==> src/rtl/program_loader.sv <==
// Streams a program into instruction memory, then releases and times the CPU until it halts.
// Optional load checksum enabled by defining PROGRAM_LOADER_CHECKSUM_EN.
module program_loader #(
  parameter logic [15:0] BASE_ADDR = 16'h0000,
  parameter int          MAX_WORDS = 256
) (
  input  logic        clock,
  input  logic        reset,
  input  logic        start,
  input  logic        in_valid,
  input  logic [15:0] in_data,
  input  logic        in_last,
  output logic        in_ready,
  output logic        imem_we,
  output logic [15:0] imem_addr,
  output logic [15:0] imem_wdata,
  output logic        cpu_reset,
  input  logic        cpu_halt,
  output logic        busy,
  output logic        done,
  output logic        overflow,
  output logic [15:0] word_count,
  output logic [31:0] cycle_count,
  output logic [15:0] checksum
);

  typedef enum logic [2:0] {S_IDLE, S_LOAD, S_RELEASE, S_RUN, S_DONE, S_ERROR} state_t;

  localparam logic [15:0] LAST_IDX = 16'(MAX_WORDS - 1);

  state_t      state_q, state_d;
  logic [15:0] ptr_q, ptr_d;
  logic [15:0] wc_q, wc_d;
  logic [31:0] cc_q, cc_d;
  logic        ovf_q, ovf_d;
  logic        we_q, we_d;
  logic [15:0] addr_q, addr_d;
  logic [15:0] wdata_q, wdata_d;
  logic        load_start;
  logic        accept;

  always_comb begin
    state_d    = state_q;
    ptr_d      = ptr_q;
    wc_d       = wc_q;
    cc_d       = cc_q;
    ovf_d      = ovf_q;
    we_d       = 1'b0;
    addr_d     = addr_q;
    wdata_d    = wdata_q;
    load_start = 1'b0;
    accept     = 1'b0;
    case (state_q)
      S_IDLE, S_DONE: begin
        if (start) begin
          load_start = 1'b1;
          state_d    = S_LOAD;
          ptr_d      = BASE_ADDR;
          wc_d       = 16'h0000;
          cc_d       = 32'h0000_0000;
        end
      end
      S_LOAD: begin
        if (in_valid) begin
          accept  = 1'b1;
          we_d    = 1'b1;
          addr_d  = ptr_q;
          wdata_d = in_data;
          ptr_d   = ptr_q + 16'd2;
          wc_d    = wc_q + 16'd1;
          // The word that overflows is still written before the block locks up.
          if (in_last) begin
            state_d = S_RELEASE;
          end else if (wc_q == LAST_IDX) begin
            ovf_d   = 1'b1;
            state_d = S_ERROR;
          end
        end
      end
      S_RELEASE: state_d = S_RUN;
      S_RUN: begin
        if (cpu_halt) state_d = S_DONE;
        else if (cc_q != 32'hFFFF_FFFF) cc_d = cc_q + 32'd1;
      end
      default: state_d = S_ERROR;
    endcase
  end

  always_ff @(posedge clock) begin
    if (!reset) begin
      state_q <= S_IDLE;
      ptr_q   <= BASE_ADDR;
      wc_q    <= 16'h0000;
      cc_q    <= 32'h0000_0000;
      ovf_q   <= 1'b0;
      we_q    <= 1'b0;
      addr_q  <= BASE_ADDR;
      wdata_q <= 16'h0000;
    end else begin
      state_q <= state_d;
      ptr_q   <= ptr_d;
      wc_q    <= wc_d;
      cc_q    <= cc_d;
      ovf_q   <= ovf_d;
      we_q    <= we_d;
      addr_q  <= addr_d;
      wdata_q <= wdata_d;
    end
  end

`ifdef PROGRAM_LOADER_CHECKSUM_EN
  logic [15:0] cs_q, cs_d;

  always_comb begin
    cs_d = cs_q;
    if (load_start)  cs_d = 16'h0000;
    else if (accept) cs_d = cs_q + in_data;
  end

  always_ff @(posedge clock) begin
    if (!reset) cs_q <= 16'h0000;
    else        cs_q <= cs_d;
  end

  assign checksum = cs_q;
`else
  assign checksum = 16'h0000;
`endif

  assign in_ready    = (state_q == S_LOAD);
  // CPU is held in reset through RELEASE so the final write lands first.
  assign cpu_reset   = !((state_q == S_RUN) || (state_q == S_DONE));
  assign busy        = (state_q == S_LOAD) || (state_q == S_RELEASE) || (state_q == S_RUN);
  assign done        = (state_q == S_DONE);
  assign overflow    = ovf_q;
  assign imem_we     = we_q;
  assign imem_addr   = addr_q;
  assign imem_wdata  = wdata_q;
  assign word_count  = wc_q;
  assign cycle_count = cc_q;

endmodule
==> config.mk <==
export PLATFORM = ihp-sg13g2
export DESIGN_NAME = program_loader
export DESIGN_NICKNAME = d
export VERILOG_FILES = /design/src/rtl/program_loader.sv
export SDC_FILE = /design/constraint.sdc
export NUM_CORES = 1
export LEC_CHECK = 0
export BUFFER_PORTS_ARGS = -buffer_cell sg13g2_buf_2
export CAP_MARGIN = 5
export CORE_AREA = 18 18 187 190
export CTS_BUF_LIST = sg13g2_buf_8 sg13g2_buf_16
export DETAILED_ROUTE_END_ITERATION = 8
export DIE_AREA = 0 0 205 208
export GPL_TIMING_DRIVEN = 0
export PLACE_DENSITY = 0.62
export SLEW_MARGIN = 20
export SYNTH_ARGS = -nofsm -noshare
export SYNTH_HDL_FRONTEND = slang
export SYNTH_SLANG_ARGS = --single-unit
==> constraint.sdc <==
create_clock -name clock -period 3.2 [get_ports clock]
set_input_delay 0 -clock clock [delete_from_list [all_inputs] [get_ports clock]]
set_output_delay 0 -clock clock [all_outputs]
set_load 0.05 [all_outputs]
## Word-level counts from Yosys, hierarchy flattened

Index checks and enable logic that the tools add are counted.

- Bits in registers: 101
- Input port bits: 22
- Output and inout port bits: 102
- Logic and storage cells: 54

- Add/subtract/negate cells: 3
- Equal/unequal tests: 12
- Multiplexer cells: 16
- Bitwise logic cells: 1
- Reduce and logical (&&, ||, !) cells: 14

Operators by type and width:

| cell | count |
|---|---|
| 32-bit 2-to-1 mux | 3 |
| 16-bit case mux with 2 select lines | 2 |
| 32-bit case mux with 2 select lines | 1 |
| 16-bit 2-to-1 mux | 3 |
| 32-bit by 1-bit adder with 32-bit output, second input constant | 1 |
| 32-bit inequality test, second input constant | 1 |
| 16-bit by 1-bit adder with 16-bit output, second input constant | 1 |
| 16-bit by 2-bit adder with 16-bit output, second input constant | 1 |
| 16-bit by 8-bit equality test with 1-bit output, second input constant | 1 |
| 3-bit 2-to-1 mux | 5 |
| 3-bit case mux with 4 select lines | 1 |
| 4-bit AND reduction | 3 |
| 2-bit inequality test, second input constant | 5 |
| 3-bit by 2-bit equality test with 1-bit output, second input constant | 2 |
| 2-bit AND reduction | 2 |
| 2-bit nonzero test | 2 |
| 3-bit by 1-bit equality test with 1-bit output, second input constant | 1 |
| 3-bit equality test, second input constant | 1 |
| 3-bit logical NOT | 1 |
| 1-bit logical OR | 3 |
| 3-bit by 2-bit inequality test with 1-bit output, second input constant | 1 |
| 3-bit AND reduction | 1 |
| 2-bit OR reduction | 1 |
| 1-bit logical NOT | 1 |
| other kinds (2) | 2 |

## Depth between registers and ports, before layout

- Word-level depth: 5
- Mapped depth: 8
- Mapped depth without buffers: 5

## Least setup slack after synthesis

Ideal clock, no wire load.

- Path type: register to register
- Start: register cc_q[0], in the netlist cycle_count[0]
- End: register cc_q[12], in the netlist cycle_count[12]
- Setup time: 0.138 ns
- Data arrival time: 1.387 ns
- Required time: 3.062 ns
- Path slack: 1.675 ns
- Stages on the path, launching flop included: 9
- Buffers on the path: 3
- Period minus slack after synthesis: 1.525 ns
- Cells stage by stage: dfrbpq_1 > buf_8 > nand4_1 > nor4_1 > buf_4 > and4_1 > buf_8 > nor2_2 > a221oi_1

- Cells in the longest elaborated chain, start to end: 4
- Elaborated cells between the ends (all ways): 7
- Classes of those cells: add/sub (1); eq/ne (2); mux (3); reduce/logical (1)

RTL lines:

| item | RTL line | text |
|---|---|---|
| start: declaration | 34 | `logic [31:0] cc_q, cc_d;` |
| start signal: assignment | 94 | `cc_q <= 32'h0000_0000;` |
| start signal: assignment | 103 | `cc_q <= cc_d;` |
| 32-bit by 1-bit adder with 32-bit output | 83 | `else if (cc_q != 32'hFFFF_FFFF) cc_d = cc_q + 32'd1;` |
| 32-bit 2-to-1 mux | 83 |  |
| 32-bit 2-to-1 mux | 82 | `if (cpu_halt) state_d = S_DONE;` |
| 32-bit case mux with 2 select lines | 53 | `case (state_q)` |

Several ways; a longest one is shown, not always the timed one. The select of a mux whose other input is x is not followed.
A chain may end at the register's enable or synchronous reset.

## Worst setup path in the final report

- Start: register cc_q[1], in the netlist cycle_count[1]
- End: register cc_q[30], in the netlist cycle_count[30]

Same word-level chain as after synthesis.

==> results_dict.tcl <==
set metrics [dict create \
    overflow 0 \
    synth-seq-cells 99 \
    dp_slack_ns 1.28 \
    post-route-period-util 0.611 \
    nWellTaps 0 \
    start_util 0.343 \
    final_util 0.452 \
    grt_pass1_wl_um 34000 \
    worst_pin_slew_ns 0.466 \
    maxCapViolations 0 \
    route.metal3.wl_um 10200 \
    die-area_mm2 0.0426 \
    hold_viol 0 \
    synthFlopType "dfrbpq_1" \
    syn_area_per_cell_um2 15.3 \
    wire_per_inst_um 23.8 \
    setup_viol 0 \
    crit_type "reg -> reg" \
    htree_levels 4 \
    yosysUniqueCellTypes 36 \
    avgViaCountPerCell 5.43 \
    timing.final.ws_setup_ns 1.25 \
    finalSetupTns_ns 0 \
    drt-metal2-wl_um 11500 \
    power_leakage_uw 1.03 \
    clock_sinks 99 \
    end_kind "register" \
    portBuffers 104 \
    min_path_type "in -> reg" \
    startpoint_type "register" \
    dp_hpwl_um 17400 \
    synthTopCellsByArea "dfrbpq_1, nand2_1, a21oi_1" \
    drv_slew 0 \
    switching_share 0.179 \
    syn_inst 644 \
    area_growth_syn_to_layout_pct 31.7 \
    power.density_mw_per_mm2 238 \
    cts_tree "built" \
    clockBufferDepth 2 \
    ys_seq_area_frac 0.493 \
    antenna_cells 0 \
    pwr-share-clk 0.374 \
    yosysTopAreaCell "dfrbpq_1" \
    slew_headroom 0.814 \
    critical_path.max_fanout 8 \
    violations "fanout limit" \
    fin_crit_ns 1.95 \
    wl_metal4_um 663 \
    irDropWorstVdd_v 0.00755 \
    grt_usage 0.0705 \
    drt-initial-drc-count 253 \
    synth_area_mm2 0.00983 \
    die_y_um 208 \
    core-area_mm2 0.0287 \
    status "complete, but fails checks" \
    die_w_um 205 \
    p_int_uw 2530 \
    io_pins 124 \
    synth.most_common_cell "dfrbpq_1" \
    drc_errors 0 \
    fmax_mhz 512 \
    p_switching_uw 549 \
    synth_top_cell_area_share 0.493 \
    place.gp.congestion 0.494 \
    rsz0062_at_grt "no" \
    netlist_top_cells_count "dfrbpq_1, nand2_1, a21oi_1" \
    cts-root-buf "buf_8" \
    postCtsResizedCells 0 \
    arrival_ns 2.12 \
    cts.reportedPaths.clkPinSlew_ns 0.03 \
    drv_fanout 1 \
    grt_pass1_vias 5148 \
    clkLatencyLatePin_ns 0.31 \
    ys.warnings.count 1 \
    clock_skew_ns 0.0170 \
    grt_max_degree 17 \
    power_frac_comb 0.071 \
    nets 951 \
    cts_inserted_buffers 17 \
    ant_nets 0 \
    pwr-share-seq 0.555 \
    cp.required_ns 3.36 \
    dr.pass1.iters 4 \
    vias 5103 \
    post-cts-setup-buffers 0 \
    antenna_found_initial 0 \
    layout-drive-gt1-share 0.155 \
    wirelength_um 22400 \
    placementRows 45 \
]
## power groups by stage
stage	sequential, uW	combinational (uW)	clock (uW)
floorplan	1750	112	0
global placement	1720	194	0
detailed placement	1720	205	0
CTS	1710	219	1180
global route	1710	242	1220
finish	1710	220	1150
## metrics by stage
stage	instances	total power [uW]	hold WS [ns]	cell area, um^2
global route	940	3170	0.147	12900
finish	940	3080	0.107	12900
CTS	940	3100	0.0940	12900
floorplan	758	1860	0.106	10700
detailed placement	891	1930	0.172	11800
global placement	862	1920	0.171	11600
## per-layer routing
metal / track usage / up-vias / part of all wire
Metal2: 0.172 / 2268 / 0.52
Metal3: 0.116 / 108 / 0.46
Metal1: - / 2727 / -
Metal5: 0 / - / 0
Metal4: 0.00149 / 0 / 0.030
## final timing paths
kind | start | endpoint | slack [ns] | cells past startpoint
setup / recovery | cycle_count[1] | cycle_count[30] | 1.25 | 9
hold / removal | cpu_halt | state_q[1] | 0.11 | 4
setup reg to reg | cycle_count[1] | cycle_count[30] | 1.25 | 9
hold reg to reg | overflow | overflow | 0.29 | 2
## worst max-delay path, cell delays in order (launching register included)
cell,delay (ns)
dfrbpq_1,0.24
nand4_1,0.27
nor4_1,0.27
buf_4,0.17
buf_1,0.18
and4_2,0.26
nor2_1,0.06
buf_4,0.09
buf_1,0.16
a22oi_1,0.11
## layout by cell type, fill, tap and decap left out, types with 3 or more instances in the layout
cell type      count
a21o_1             4
a21oi_1           62
a221oi_1           5
a22oi_1           13
and2_1            23
and3_1             4
and4_1             9
buf_1             85
buf_16            16
buf_2            115
buf_8              4
dfrbpq_1          99
dlygate4sd3_1     19
inv_1             38
nand2_1           91
nand2b_1           7
nand3_1           33
nand3b_1           4
nand4_1           36
nor2_1            57
nor2b_1            8
nor3_1            14
nor4_1            10
nor4_2             3
o21ai_1           24
or2_1              5
tiehi             99
tielo             17
xnor2_1           11
xor2_1            13
## cell type report
cell class | instances | area [um^2]
Multi-Input combinational cell | 446 | 4220
Clock inverter | 13 | 70.8
Sequential cell | 99 | 4850
Tie cell | 116 | 842
Buffer | 72 | 606
Clock buffer | 17 | 749
Inverter | 25 | 136
Fill cell | 1796 | 15700
Timing Repair Buffer | 152 | 1460
## sequential cells by signal, summed over array words and instances (netlist names)
name / count
imem_we: 1
imem_addr: 15
state_q: 3
overflow: 1
imem_wdata: 16
ptr_q: 15
word_count: 16
cycle_count: 32
## cell families after synthesis
family,count (synthesis),share of synthesized area
XOR/XNOR,24,0.0354
AND/OR/NAND/NOR,311,0.283
flip-flops,99,0.493
multiplexers,2,0.00369
AO/OA/AOI/OAI,109,0.108
other,2,0.00148
buffers and inverters,97,0.0755
## timing repair
| item | in CTS | in global routing |
|---|---|---|
| endpoints found under the setup margin | 0 | 0 |
| hold buffers | 19 | 0 |
| hold endpoints to repair | 20 | 0 |
No activity file was read; power rests on OpenSTA's default activity.
